--- src/rtl/io_out_display_responder.sv ---
// CPU OUT-path responder: four-phase req/ack intake, double-dabble binary-to-BCD,
// and registered three-digit seven-segment drive with overflow and zero blanking.
module io_out_display_responder #(
  parameter int BIN_W       = 10,
  parameter int MAX_VAL     = 999,
  parameter int ACTIVE_LOW  = 1,
  parameter int BLANK_ZEROS = 1
) (
  input  logic        clk,
  input  logic        reset,
  input  logic        out_req,
  input  logic [31:0] out_data,
  output logic        out_ack,
  output logic        busy,
  output logic        valid,
  output logic        overflow,
  output logic [3:0]  bcd_unidade,
  output logic [3:0]  bcd_dezena,
  output logic [3:0]  bcd_centena,
  output logic [6:0]  seg_unidade,
  output logic [6:0]  seg_dezena,
  output logic [6:0]  seg_centena
);

  localparam int SR_W  = BIN_W + 12;
  localparam int CNT_W = $clog2(BIN_W + 1);
  localparam logic [CNT_W-1:0] LAST_CNT = CNT_W'(BIN_W - 1);
  localparam logic [1:0] IDLE  = 2'd0;
  localparam logic [1:0] SHIFT = 2'd1;
  localparam logic [1:0] DONE  = 2'd2;
  localparam logic [6:0] SEG_OFF  = (ACTIVE_LOW != 0) ? 7'h7F : 7'h00;
  localparam logic [6:0] SEG_DASH = (ACTIVE_LOW != 0) ? 7'h3F : 7'h40;

  logic [1:0]       state;
  logic             armed;
  logic             ovf_pend;
  logic [CNT_W-1:0] cnt;
  logic [SR_W-1:0]  sr;
  logic [SR_W-1:0]  sr_adj;
  logic             accept;
  logic             is_ovf;
  logic [3:0]       dig_c, dig_d, dig_u;
  logic             blank_c, blank_d;

  function automatic logic [6:0] seg_pol(input logic [6:0] p);
    return (ACTIVE_LOW != 0) ? ~p : p;
  endfunction

  // Active-high pattern, bit0=a .. bit6=g; non-decimal codes stay dark.
  function automatic logic [6:0] seg_enc(input logic [3:0] d, input logic blank);
    logic [6:0] p;
    case (d)
      4'd0: p = 7'h3F;
      4'd1: p = 7'h06;
      4'd2: p = 7'h5B;
      4'd3: p = 7'h4F;
      4'd4: p = 7'h66;
      4'd5: p = 7'h6D;
      4'd6: p = 7'h7D;
      4'd7: p = 7'h07;
      4'd8: p = 7'h7F;
      4'd9: p = 7'h6F;
      default: p = 7'h00;
    endcase
    return seg_pol(blank ? 7'h00 : p);
  endfunction

  assign accept  = (state == IDLE) && out_req && armed;
  assign is_ovf  = out_data > 32'(MAX_VAL);
  assign dig_u   = sr[BIN_W +: 4];
  assign dig_d   = sr[BIN_W+4 +: 4];
  assign dig_c   = sr[BIN_W+8 +: 4];
  assign blank_c = (BLANK_ZEROS != 0) && (dig_c == 4'd0);
  assign blank_d = blank_c && (dig_d == 4'd0);

  always_comb begin
    sr_adj = sr;
    for (int i = 0; i < 3; i++) begin
      if (sr[BIN_W+4*i +: 4] >= 4'd5)
        sr_adj[BIN_W+4*i +: 4] = sr[BIN_W+4*i +: 4] + 4'd3;
    end
  end

  // Shift register is pure datapath: loaded on accept, shifted while converting.
  always_ff @(posedge clk) begin
    if (accept)
      sr <= {12'b0, out_data[BIN_W-1:0]};
    else if (state == SHIFT)
      sr <= {sr_adj[SR_W-2:0], 1'b0};
  end

  always_ff @(posedge clk or posedge reset) begin
    if (reset) begin
      state       <= IDLE;
      armed       <= 1'b0;
      ovf_pend    <= 1'b0;
      cnt         <= '0;
      out_ack     <= 1'b0;
      busy        <= 1'b0;
      valid       <= 1'b0;
      overflow    <= 1'b0;
      bcd_unidade <= 4'd0;
      bcd_dezena  <= 4'd0;
      bcd_centena <= 4'd0;
      seg_unidade <= SEG_OFF;
      seg_dezena  <= SEG_OFF;
      seg_centena <= SEG_OFF;
    end else begin
      out_ack <= accept;
      // A request must be seen low before it can be taken again.
      if (!out_req)
        armed <= 1'b1;
      else if (accept)
        armed <= 1'b0;
      case (state)
        IDLE: begin
          if (accept) begin
            busy     <= 1'b1;
            cnt      <= '0;
            ovf_pend <= is_ovf;
            state    <= is_ovf ? DONE : SHIFT;
          end
        end
        SHIFT: begin
          cnt <= cnt + CNT_W'(1);
          if (cnt == LAST_CNT)
            state <= DONE;
        end
        DONE: begin
          valid    <= 1'b1;
          overflow <= ovf_pend;
          busy     <= 1'b0;
          state    <= IDLE;
          if (ovf_pend) begin
            bcd_unidade <= 4'd0;
            bcd_dezena  <= 4'd0;
            bcd_centena <= 4'd0;
            seg_unidade <= SEG_DASH;
            seg_dezena  <= SEG_DASH;
            seg_centena <= SEG_DASH;
          end else begin
            bcd_unidade <= dig_u;
            bcd_dezena  <= dig_d;
            bcd_centena <= dig_c;
            seg_unidade <= seg_enc(dig_u, 1'b0);
            seg_dezena  <= seg_enc(dig_d, blank_d);
            seg_centena <= seg_enc(dig_c, blank_c);
          end
        end
        default: state <= IDLE;
      endcase
    end
  end

endmodule

--- config.mk ---
export PLATFORM = asap7
export DESIGN_NAME = io_out_display_responder
export DESIGN_NICKNAME = d
export VERILOG_FILES = /design/src/rtl/io_out_display_responder.sv
export SDC_FILE = /design/constraint.sdc
export NUM_CORES = 1
export LEC_CHECK = 0
export BUFFER_PORTS_ARGS = -buffer_cell BUFx2_ASAP7_75t_R
export CAP_MARGIN = 20
export CORE_MARGIN = 1
export CORE_UTILIZATION = 30
export CORNER = WC
export CTS_CLUSTER_SIZE = 30
export DETAILED_ROUTE_END_ITERATION = 7
export HOLD_SLACK_MARGIN = 15.0
export PLACE_DENSITY = 0.58
export SYNTH_ARGS = -nofsm -noshare
export SYNTH_HDL_FRONTEND = slang
export SYNTH_SLANG_ARGS = --single-unit
--- constraint.sdc ---
# times in ps, capacitances in fF
create_clock -name clk -period 780 [get_ports clk]
set_input_delay 78 -clock clk [delete_from_list [all_inputs] [get_ports clk]]
set_output_delay 78 -clock clk [all_outputs]
set_load 0.5 [all_outputs]
--- asap7_excerpts/config.mk ---
# Excerpt of asap7/config.mk
# The design's config.mk overrides what is set with ?=.
export DONT_USE_CELLS          = *x1p*_ASAP7* *xp*_ASAP7*
export DONT_USE_CELLS          += SDF* ICG*
export PLACE_DENSITY ?= 0.60
export MIN_ROUTING_LAYER       ?= M2
export MIN_CLK_ROUTING_LAYER   ?= M4
export MAX_ROUTING_LAYER       ?= M7
--- asap7_excerpts/tech.lef ---
# Excerpt of asap7/lef/asap7_tech_1x_201209.lef
LAYER M1
  TYPE ROUTING ;
  DIRECTION VERTICAL ;
  PITCH 0.036 ;
  WIDTH 0.018 ;
END M1
LAYER M2
  TYPE ROUTING ;
  DIRECTION HORIZONTAL ;
  WIDTH 0.018 ;
  PITCH 0.045 0.036 ;
END M2
LAYER M3
  TYPE ROUTING ;
  DIRECTION VERTICAL ;
  PITCH 0.036 ;
  WIDTH 0.018 ;
END M3
LAYER M4
  TYPE ROUTING ;
  DIRECTION HORIZONTAL ;
  PITCH 0.048 ;
  WIDTH 0.024 ;
END M4
LAYER M5
  TYPE ROUTING ;
  DIRECTION VERTICAL ;
  PITCH 0.048 ;
  WIDTH 0.024 ;
END M5
LAYER M6
  TYPE ROUTING ;
  DIRECTION HORIZONTAL ;
  PITCH 0.064 ;
  WIDTH 0.032 ;
END M6
LAYER M7
  TYPE ROUTING ;
  DIRECTION VERTICAL ;
  PITCH 0.064 ;
  WIDTH 0.032 ;
  TYPE ROUTING ;
  DIRECTION VERTICAL ;
END M7
# Excerpt of asap7/lef/asap7sc7p5t_28_R_1x_220121a.lef
SITE asap7sc7p5t
  CLASS CORE ;
  SIZE 0.054 BY 0.270 ;
END asap7sc7p5t
--- asap7_excerpts/setRC.tcl ---
# Excerpt of asap7/setRC.tcl
# Resistance in kohm and capacitance in fF, per um of wire. Final timing uses extracted values instead.
set_layer_rc -layer M2 -resistance 4.62311E-02 -capacitance 1.84542E-01
set_layer_rc -layer M3 -resistance 3.63251E-02 -capacitance 1.53955E-01
set_layer_rc -layer M4 -resistance 2.03083E-02 -capacitance 1.89434E-01
set_layer_rc -layer M5 -resistance 1.93005E-02 -capacitance 1.71593E-01
set_layer_rc -layer M6 -resistance 1.18619E-02 -capacitance 1.76146E-01
set_layer_rc -layer M7 -resistance 1.25311E-02 -capacitance 1.47030E-01
set_wire_rc -signal -resistance 3.23151E-02 -capacitance 1.73323E-01
set_wire_rc -clock -resistance 5.13971E-02 -capacitance 1.44549E-01
--- asap7_excerpts/cells.lib ---
/* An excerpt, not the whole library; the values are those that the flow read. It holds, for a
   selection of cell families, the type with the most total area after synthesis. Some cells of the
   worst setup path after layout are included. Delay tables are given for some arcs of that path,
   cut to the rows and columns near its slews and loads. Where several tables fit an arc's edges,
   the slowest sets its delay; tables that set no delay on this path are left out. The other tables
   are samples, cut to their first index points. Units and nominal conditions, the same in each
   file, are given once. Other cells, attributes and tables are omitted. */
/* asap7/lib/NLDM/asap7sc7p5t_AO_RVT_SS_nldm_211120.lib.gz */
library (asap7sc7p5t_AO_RVT_SS_nldm_211120) {
  delay_model : table_lookup;
  capacitive_load_unit (1,ff);
  leakage_power_unit : "1pW";
  time_unit : "1ps";
  voltage_unit : "1V";
  input_threshold_pct_fall : 50;
  input_threshold_pct_rise : 50;
  nom_temperature : 100;
  nom_voltage : 0.63;
  output_threshold_pct_fall : 50;
  output_threshold_pct_rise : 50;
  slew_lower_threshold_pct_fall : 10;
  slew_lower_threshold_pct_rise : 10;
  slew_upper_threshold_pct_fall : 90;
  slew_upper_threshold_pct_rise : 90;
  operating_conditions (PVT_0P63V_100C) {
    process : 1;
    temperature : 100;
    voltage : 0.63;
  }
  lu_table_template (delay_template_7x7_x1) {
    variable_1 : input_net_transition;
    variable_2 : total_output_net_capacitance;
  }
  cell (AO21x1_ASAP7_75t_R) {
    area : 0.08748;
    leakage_power () {
      value : 1595.57;
    }
    pin (Y) {
      direction : output;
      function : "(A1 * A2) + (B)";
    }
    pin (A1) {
      direction : input;
      capacitance : 0.514506;
    }
    pin (A2) {
      direction : input;
      capacitance : 0.528252;
    }
    pin (B) {
      direction : input;
      capacitance : 0.529141;
    }
  }
  cell (AOI221x1_ASAP7_75t_R) {
    area : 0.20412;
    pin (Y) {
      direction : output;
      function : "(!A1 * !B1 * !C) + (!A1 * !B2 * !C) + (!A2 * !B1 * !C) + (!A2 * !B2 * !C)";
      timing () {
        related_pin : "A2";
        timing_sense : negative_unate;
        timing_type : combinational;
        when : "(A1 * B1 * !B2 * !C)";
        cell_rise (delay_template_7x7_x1) {
          index_1 ("20, 40, 80");
          index_2 ("5.76, 11.52");
          values ( \
            "72.8624, 127.372", \
            "76.9673, 131.446", \
            "84.3036, 138.878" \
          );
        }
      }
    }
    pin (A1) {
      direction : input;
      capacitance : 0.820883;
    }
    pin (A2) {
      direction : input;
      capacitance : 0.775728;
    }
    pin (B1) {
      direction : input;
      capacitance : 0.822134;
    }
    pin (B2) {
      direction : input;
      capacitance : 0.782233;
    }
    pin (C) {
      direction : input;
      capacitance : 0.816621;
    }
  }
}
/* asap7/lib/NLDM/asap7sc7p5t_INVBUF_RVT_SS_nldm_220122.lib.gz */
library (asap7sc7p5t_INVBUF_RVT_SS_nldm_211120) {
  lu_table_template (delay_template_7x7_x1) {
    variable_1 : input_net_transition;
    variable_2 : total_output_net_capacitance;
  }
  power_lut_template (power_template_7x7_x1) {
    variable_1 : input_transition_time;
    variable_2 : total_output_net_capacitance;
  }
  cell (INVx1_ASAP7_75t_R) {
    area : 0.04374;
    leakage_power () {
      value : 707.158;
    }
    pin (Y) {
      direction : output;
      function : "!A";
      internal_power () {
        related_pin : "A";
        rise_power (power_template_7x7_x1) {
          index_1 ("5, 10, 20");
          index_2 ("0.72, 1.44, 2.88");
          values ( \
            "0.0958784, 0.0973585, 0.0984107", \
            "0.0931376, 0.0952473, 0.0964876", \
            "0.0899971, 0.0914557, 0.09301" \
          );
        }
      }
    }
    pin (A) {
      direction : input;
      capacitance : 0.578766;
    }
  }
  cell (INVx3_ASAP7_75t_R) {
    area : 0.0729;
    pin (Y) {
      direction : output;
      function : "!A";
      timing () {
        related_pin : "A";
        timing_sense : negative_unate;
        timing_type : combinational;
        cell_fall (delay_template_7x7_x1) {
          index_1 ("80, 160, 320");
          index_2 ("2.88, 5.76");
          values ( \
            "26.2912, 36.0137", \
            "35.6306, 49.2485", \
            "48.1267, 66.9776" \
          );
        }
      }
    }
    pin (A) {
      direction : input;
      capacitance : 1.64217;
    }
  }
}
/* asap7/lib/NLDM/asap7sc7p5t_SEQ_RVT_SS_nldm_220123.lib */
library (asap7sc7p5t_SEQ_RVT_SS_nldm_220123) {
  lu_table_template (delay_template_7x7) {
    variable_1 : input_net_transition;
    variable_2 : total_output_net_capacitance;
  }
  power_lut_template (passive_power_template_7x1) {
    variable_1 : input_transition_time;
  }
  cell (DFFASRHQNx1_ASAP7_75t_R) {
    area : 0.37908;
    leakage_power () {
      value : 4004.39;
    }
    pin (QN) {
      direction : output;
      function : "IQN";
      timing () {
        related_pin : "CLK";
        timing_sense : non_unate;
        timing_type : rising_edge;
        cell_rise (delay_template_7x7) {
          index_1 ("10, 20, 40, 80");
          index_2 ("2.88, 5.76, 11.52");
          values ( \
            "98.8772, 121.191, 159.987", \
            "102.605, 124.919, 163.711", \
            "109.524, 131.846, 170.7", \
            "120.426, 142.748, 181.592" \
          );
        }
      }
    }
    pin (CLK) {
      direction : input;
      capacitance : 0.433982;
      internal_power () {
        when : "(!D * !RESETN * !SETN * !QN)";
        rise_power (passive_power_template_7x1) {
          index_1 ("5, 10");
          values ( \
            "0.212268, 0.210696" \
          );
        }
      }
    }
    pin (D) {
      direction : input;
      capacitance : 0.527811;
    }
    pin (RESETN) {
      direction : input;
      capacitance : 0.704025;
    }
    pin (SETN) {
      direction : input;
      capacitance : 1.02641;
    }
    ff (IQN,IQNN) {
      clear : "!SETN";
      clocked_on : "CLK";
      next_state : "!D";
      preset : "!RESETN";
    }
  }
}
/* asap7/lib/NLDM/asap7sc7p5t_SIMPLE_RVT_SS_nldm_211120.lib.gz */
library (asap7sc7p5t_SIMPLE_RVT_SS_nldm_211120) {
  lu_table_template (delay_template_7x7_x1) {
    variable_1 : input_net_transition;
    variable_2 : total_output_net_capacitance;
  }
  cell (AND2x4_ASAP7_75t_R) {
    area : 0.1458;
    pin (Y) {
      direction : output;
      function : "(A * B)";
      timing () {
        related_pin : "B";
        timing_sense : positive_unate;
        timing_type : combinational;
        cell_fall (delay_template_7x7_x1) {
          index_1 ("40, 80");
          index_2 ("5.76, 11.52");
          values ( \
            "43.9945, 51.88", \
            "55.2363, 63.3995" \
          );
        }
      }
    }
    pin (A) {
      direction : input;
      capacitance : 0.952813;
    }
    pin (B) {
      direction : input;
      capacitance : 0.914873;
    }
  }
  cell (OR3x1_ASAP7_75t_R) {
    area : 0.08748;
    leakage_power () {
      value : 1201.74;
    }
    pin (Y) {
      direction : output;
      function : "(A) + (B) + (C)";
      timing () {
        related_pin : "B";
        timing_sense : positive_unate;
        timing_type : combinational;
        cell_fall (delay_template_7x7_x1) {
          index_1 ("40, 80");
          index_2 ("2.88, 5.76");
          values ( \
            "64.4964, 80.0209", \
            "72.5394, 88.192" \
          );
        }
      }
    }
    pin (A) {
      direction : input;
      capacitance : 0.549179;
    }
    pin (B) {
      direction : input;
      capacitance : 0.510903;
    }
    pin (C) {
      direction : input;
      capacitance : 0.511424;
    }
  }
}
# Word level (Yosys, flattened, before mapping)
# Memories as Yosys holds them, arrays and structs flattened. A register that Yosys moved wholly into a read port is not among the register bits.
# Index checks and enable logic that the tools add are counted.
dict set report op_classes {
  n_lt_le_gt_ge 4
  bitwise 3
  addsub 4
  eq_ne 6
  reduce_logical 13
  n_mux 35
}
# op n
set op_table {}
lappend op_table {{7-bit 2-to-1 mux} 11}
lappend op_table {{4-bit 2-to-1 mux} 12}
lappend op_table {{32-bit by 10-bit > comparator with 1-bit output, second input constant} 1}
lappend op_table {{7-bit inverter} 3}
lappend op_table {{10-bit 2-to-1 mux} 2}
lappend op_table {{4-bit by 3-bit >= comparator with 1-bit output, second input constant} 3}
lappend op_table {{4-bit by 2-bit adder with 4-bit output, second input constant} 2}
lappend op_table {{4-bit zero test} 2}
lappend op_table {{4-bit case mux with 2 select lines} 1}
lappend op_table {{2-bit AND reduction} 4}
lappend op_table {{2-bit 2-to-1 mux} 3}
lappend op_table {{2-bit nonzero test} 3}
lappend op_table {{4-bit by 1-bit adder with 4-bit output, second input constant} 1}
lappend op_table {{4-bit == test, second input constant} 1}
lappend op_table {{2-bit by 1-bit != test with 1-bit output, second input constant} 2}
lappend op_table {{2-bit case mux with 2 select lines} 1}
lappend op_table {{3-bit by 2-bit adder with 3-bit output, second input constant} 1}
lappend op_table {{1-bit logical AND} 3}
lappend op_table {{1-bit 2-to-1 mux} 3}
lappend op_table {{3-bit 2-to-1 mux} 1}
lappend op_table {{2-bit by 1-bit == test with 1-bit output, second input constant} 1}
lappend op_table {{2-bit == test, second input constant} 1}
lappend op_table {{2-bit zero test} 1}
lappend op_table {{2-bit != test, second input constant} 1}
lappend op_table {{1-bit case mux with 2 select lines} 1}
dict set report totals {
  memories 3
  rom_bits 336
  output_inout_bits 37
  word_cells 84
  in_bits 35
  regBits 67
}
# name depth width rd rd_clocked_by_memory_dff write_ports line
set mem_list {}
lappend mem_list {{(name not given)} 16 7 1 1 0 52} ;# case (d)
lappend mem_list {{(name not given)} 16 7 1 1 0 52}
lappend mem_list {{(name not given)} 16 7 1 1 0 52}

# Longest topological paths before layout
dict set report logic_depth {
  ltp_word 5
  ltp_mapped 9
}

# Least setup slack after synthesis
# No wires, ideal clock.
dict set report synth_path {
  path_type {reg-to-reg}
  startpoint {register sr[14]}
  endpoint {register (tool-made name)}
  arrival_ps 444.2
  setup_slack_ps 327.9
  setup_ps 7.9
  path_stages_with_launch 8
  path_cell_list {DFFHQNx1 > OA211x2 > OR4x1 > OA31x2 > AO21x1 > OA22x2 > OA211x2 > BUFx6f}
}
# element line
set synth_rtl {}
lappend synth_rtl {{start: declaration} 38} ;# logic [SR_W-1:0] sr;
lappend synth_rtl {{start signal: assignment} 87} ;# sr <= {12'b0, out_data[BIN_W-1:0]};
lappend synth_rtl {{start signal: assignment} 89} ;# sr <= {sr_adj[SR_W-2:0], 1'b0};

# The excerpt's cells in the synthesized netlist
# cell n area_um2
set synth_cell_usage {}
lappend synth_cell_usage {DFFASRHQNx1 45 17.059}
lappend synth_cell_usage {INVx1 80 3.499}
lappend synth_cell_usage {AO21x1 39 3.412}
lappend synth_cell_usage {OR3x1 23 2.012}
lappend synth_cell_usage {AND2x4 2 0.292}
lappend synth_cell_usage {AOI221x1 1 0.204}
lappend synth_cell_usage {INVx3 1 0.073}
lappend synth_cell_usage {{types not in the excerpt (33)} 229 32.834}
lappend synth_cell_usage {total 420 59.384}

# Slew, load and delay along the final worst setup path
# Extracted parasitics: loads include the wires, and delays are computed at the effective capacitance, not at the whole load.
dict set report layout_path_start {
  path_type {reg-to-reg}
  launch_clk_at_ps 92.0
}
# cell arc edges input_wire_delay_ps input_slew_ps load_fF cell_delay_ps
set layout_arcs {}
lappend layout_arcs {DFFASRHQNx1 {CLK -> QN} {rise -> rise} 0.0 35.9 9.82 157.1}
lappend layout_arcs {INVx2 {A -> Y} {rise -> fall} 1.4 163.2 3.61 46.8}
lappend layout_arcs {OR3x1 {B -> Y} {fall -> fall} 0.3 54.6 3.86 72.5}
lappend layout_arcs {AND2x4 {B -> Y} {fall -> fall} 0.4 51.8 11.43 54.2}
lappend layout_arcs {AOI221x1 {A2 -> Y} {fall -> rise} 0.4 39.5 6.94 87.7}
lappend layout_arcs {INVx3 {A -> Y} {rise -> fall} 0.6 163.9 3.08 36.8}
lappend layout_arcs {OR4x1 {D -> Y} {fall -> fall} 0.2 43.2 1.38 69.1}
lappend layout_arcs {AND3x2 {C -> Y} {fall -> fall} 0.1 29.6 0.60 32.4}
dict set report layout_capture {
  arrival_ps 652.0
  required_ps 873.0
  setup_slack_ps 221.0
}

==> results_tabular.tex <==
\begin{tabular}{lr}
\hline
Metric & Value \\
\hline
\multicolumn{2}{l}{\textbf{Power}} \\
Power per cell area & approximately 2500 nW/um2 \\
Reported leakage power & between 800 and 900 nW \\
Overall Power & 177 uW \\
VDD IR max & about 0.00075 V \\
\multicolumn{2}{l}{\textbf{Yosys}} \\
Post-Syn Area & just under 60 um2 \\
Sequential cell area fraction in the yosys report & between 40\% and 50\% \\
Cell variety after synth & 40 \\
Flip-flop and latch count after synthesis & 88 \\
Yosys warns & 1 \\
Cell count after synthesis & 420 \\
Avg Inst Size Synth & 0.141 um2 \\
Primary flip-flop cell chosen by synthesis mapping & DFFASRHQNx1\_ASAP7\_75t\_R \\
Async set-reset flop share out of synthesis & between 50 and 60\% \\
\multicolumn{2}{l}{\textbf{Final layout}} \\
Reg area & approximately 30 um2 \\
Number of inserted filler cells in the final layout & about 950 \\
Final instance area & 70.1 um2 \\
Total Nets Final & 566 \\
Inserted Diodes & 0 \\
Layout-stage area growth over the synthesis result & 18.0\% \\
Area occupied by multi-input gates & roughly 24 um2 \\
Fraction of final layout cells sized beyond drive strength 1 & a little under a third \\
\multicolumn{2}{l}{\textbf{Worst hold path}} \\
Hold WC Path Type & input port to flop \\
Hold worst-path end & armed\$\_DFFE\_PP0P\_ \\
Worst Min Path Start & out\_req \\
Depth of the worst hold-timing path & 3 \\
\multicolumn{2}{l}{\textbf{Place}} \\
Last weighted congestion value of the routability-driven placer & 0.544 \\
Number of buffers inserted by port buffering & 71 \\
Worst setup slack after placement & between 200 and 250 ps \\
Post-DP Area & between 60 and 70 um2 \\
DPL Wire Length & about 860 um \\
\multicolumn{2}{l}{\textbf{Detailed routing}} \\
Number of vias after detailed routing & approximately 4100 \\
Iteration-0 DRC count of the detailed router & between 100 and 150 \\
Mean routed wirelength per cell & roughly 1.8 um \\
First drt pass iteration count & 6 \\
Wire length on M2 & between 400 and 500 um \\
M4 Wirelength & just under 100 um \\
M3 wire length & about 530 um \\
Post-route ant nets & 0 \\
Post-Route WL & between 1 and 1.5 mm \\
DRC violation count after routing & 0 \\
Uppermost metal layer occupied by signal nets & M5 \\
Per-cell via count in the routed design & $\sim$6.5 \\
\multicolumn{2}{l}{\textbf{Floorplanning}} \\
Io pins & a little over 70 \\
Initial cell density of the core & roughly 31\% \\
Die Y-Extent & approximately 16 um \\
Die X & 16.1 um \\
Floorplan Core Area & 193 um2 \\
Die footprint & 258 um2 \\
Number of standard-cell rows in the floorplan & between 50 and 60 \\
\multicolumn{2}{l}{\textbf{GRT}} \\
Global router's overall resource usage & approximately 5.4\% \\
Overflow after GRT & 0 \\
Vias in the first global route & roughly 3800 \\
Largest net degree at the start of global routing & 29 \\
Wire length of the first global-routing pass & $\sim$1.8 mm \\
\multicolumn{2}{l}{\textbf{Timing}} \\
Achievable clock frequency & 1.79 GHz \\
Ratio of final minimum period to clock period & about 72\% \\
Post-Route Skew & around 7 ps \\
Worst setup slack after layout & 221 ps \\
Final Hold Vio Count & 0 \\
Minimum period implied by the final worst setup slack & roughly 560 ps \\
Setup TNS after final layout & 0 ps \\
Max-slew violation count & 0 \\
Finish-stage setup viols & 0 \\
Rel. slew slack & between 40 and 50\% \\
Setup repair after global routing missed its margin & false \\
Transition time at the pin with the least slew margin & $\sim$180 ps \\
\multicolumn{2}{l}{\textbf{Clock network}} \\
Clock buffer count from CTS & 9 \\
Post-cts repair resize count & 0 \\
Maximum root-to-sink buffer count & 2 \\
Buffer type at the clock tree root & BUFx4\_ASAP7\_75t\_R \\
Clock tree sinks & slightly below 90 \\
Clock-pin transition on the worst setup and hold timing paths & between 30 and 40 ps \\
Clock insertion delay at the later pin of the skew report & 93 ps \\
Clock tree from TritonCTS & done \\
Total number of H-tree levels & 3 \\
\multicolumn{2}{l}{\textbf{Worst setup path}} \\
Number of cells on the worst reg-to-reg path & 7 \\
Worst flop-to-flop path startpoint & state[1]\$\_DFFE\_PP0P\_ \\
Arrival @ worst endpoint & roughly 650 ps \\
Kind of start point of the critical path & flop \\
WP data required & slightly below 900 ps \\
Critical path fanouts, max & 15 \\
Sort of element at the end of the critical path & flop \\
Reg-to-reg setup timing slack & around 220 ps \\
Classification of the worst setup path & flop to flop \\
\multicolumn{2}{l}{\textbf{Job}} \\
Number of maximum-capacitance violations & 0 \\
\multicolumn{2}{l}{\textbf{Status}} \\
Outcome & complete, no violations \\
\hline
\end{tabular}
cell families (layout without fill, tap and decap cells):
logic type	count (synthesis)	in the layout	share of synthesized area, %
xor gates and xnor gates	3	3	0.810
buffers and inverters	107	179	9.58
AOI/OAI and AO/OA	117	117	23.4
DFF	88	88	49.8
other	1	45	0.0737
and+or+nand+nor	104	104	16.3
layout by cell type (no fill, tap or decap), types with 8 or more instances in the layout:
cell,instances
INVx1_ASAP7_75t_R,79
BUFx2_ASAP7_75t_R,79
DFFASRHQNx1_ASAP7_75t_R,45
TIEHIx1_ASAP7_75t_R,45
DFFHQNx1_ASAP7_75t_R,43
AO21x1_ASAP7_75t_R,39
OR3x1_ASAP7_75t_R,23
NAND2x1_ASAP7_75t_R,21
AND3x1_ASAP7_75t_R,17
OA21x2_ASAP7_75t_R,16
AOI22x1_ASAP7_75t_R,16
AO222x2_ASAP7_75t_R,9
BUFx4_ASAP7_75t_R,9
OA211x2_ASAP7_75t_R,8
AND2x2_ASAP7_75t_R,8
per-layer routing:
layer,global-route usage [%],vias to the layer above
M6,0,0
M4,2.02,39
M7,0,-
M3,9.83,220
M2,12.8,2267
M1,-,1598
M5,1.91,0
worst max-delay path, stage by stage, from the launching register on:
cell and delay, ps:
DFFASRHQNx1_ASAP7_75t_R 157, INVx2_ASAP7_75t_R 47, OR3x1_ASAP7_75t_R 73, AND2x4_ASAP7_75t_R 54, AOI221x1_ASAP7_75t_R 88, INVx3_ASAP7_75t_R 37
OR4x1_ASAP7_75t_R 69, AND3x2_ASAP7_75t_R 32
Yosys cell counts (all sizes together), types with 2 or more instances:
cell	count	area, um2
AO21	39	3.41
OA211	8	0.933
AO221	2	0.292
OR4	7	0.714
AND3	20	1.79
AO22	3	0.394
OR2	6	0.525
OA22	4	0.583
AOI22	16	2.33
AND2	10	0.991
NOR2	6	0.525
NAND2	23	2.13
AO222	9	1.57
XNOR2	3	0.481
OR3	23	2.01
OAI21	7	0.816
DFFHQN	43	12.5
AOI211	3	0.525
AOI21	6	0.700
INV	87	3.95
BUF	20	1.74
DFFASRHQN	45	17.1
AND4	6	0.612
OA21	16	1.63
power by group:
group          total (mW)  switching [mW]  internal, mW
sequential         0.0941         0.00125        0.0926
combinational      0.0149         0.00832       0.00601
clock              0.0677          0.0329        0.0348
total               0.177          0.0425         0.133
cell type report:
| cell class | instances | share of cell area [%] |
|---|---|---|
| clock buffers | 15 | 2.64 |
| clock inverters | 1 | 0.104 |
| inverters | 87 | 5.68 |
| multi-input cells | 224 | 34.3 |
| flip-flops and latches | 88 | 42.2 |
| well taps | 102 | 4.25 |
| tie cells | 45 | 2.81 |
| repair buffers | 76 | 7.93 |
worst max path at each step:
stage | cells past startpoint | slack [ps] | to | startpoint
floorplan | 7 | 328 | flop | sr[14]$_SDFFE_PP0P_
global placement | 7 | 252 | flop | state[1]$_DFFE_PP0P_
detailed placement | 7 | 231 | flop | state[1]$_DFFE_PP0P_
CTS | 7 | 225 | flop | state[1]$_DFFE_PP0P_
global route | 7 | 206 | flop | state[1]$_DFFE_PP0P_
finish | 7 | 221 | flop | state[1]$_DFFE_PP0P_
metrics by stage:
step	utilization [%]	hold slack, ps	instances
after global placement	35.1	82.6	619
final	36.2	21.7	638
after detailed placement	35.1	83.4	619
after floorplan	-	69.0	464
after global routing	36.2	15.6	638
after CTS	36.2	16.6	637
what timing repair did:
item,CTS,global route
setup buffers,0,0
endpoints found under the hold margin,7,1
hold buffers,2,1
Note: power is estimated with default switching activity, not from simulation.
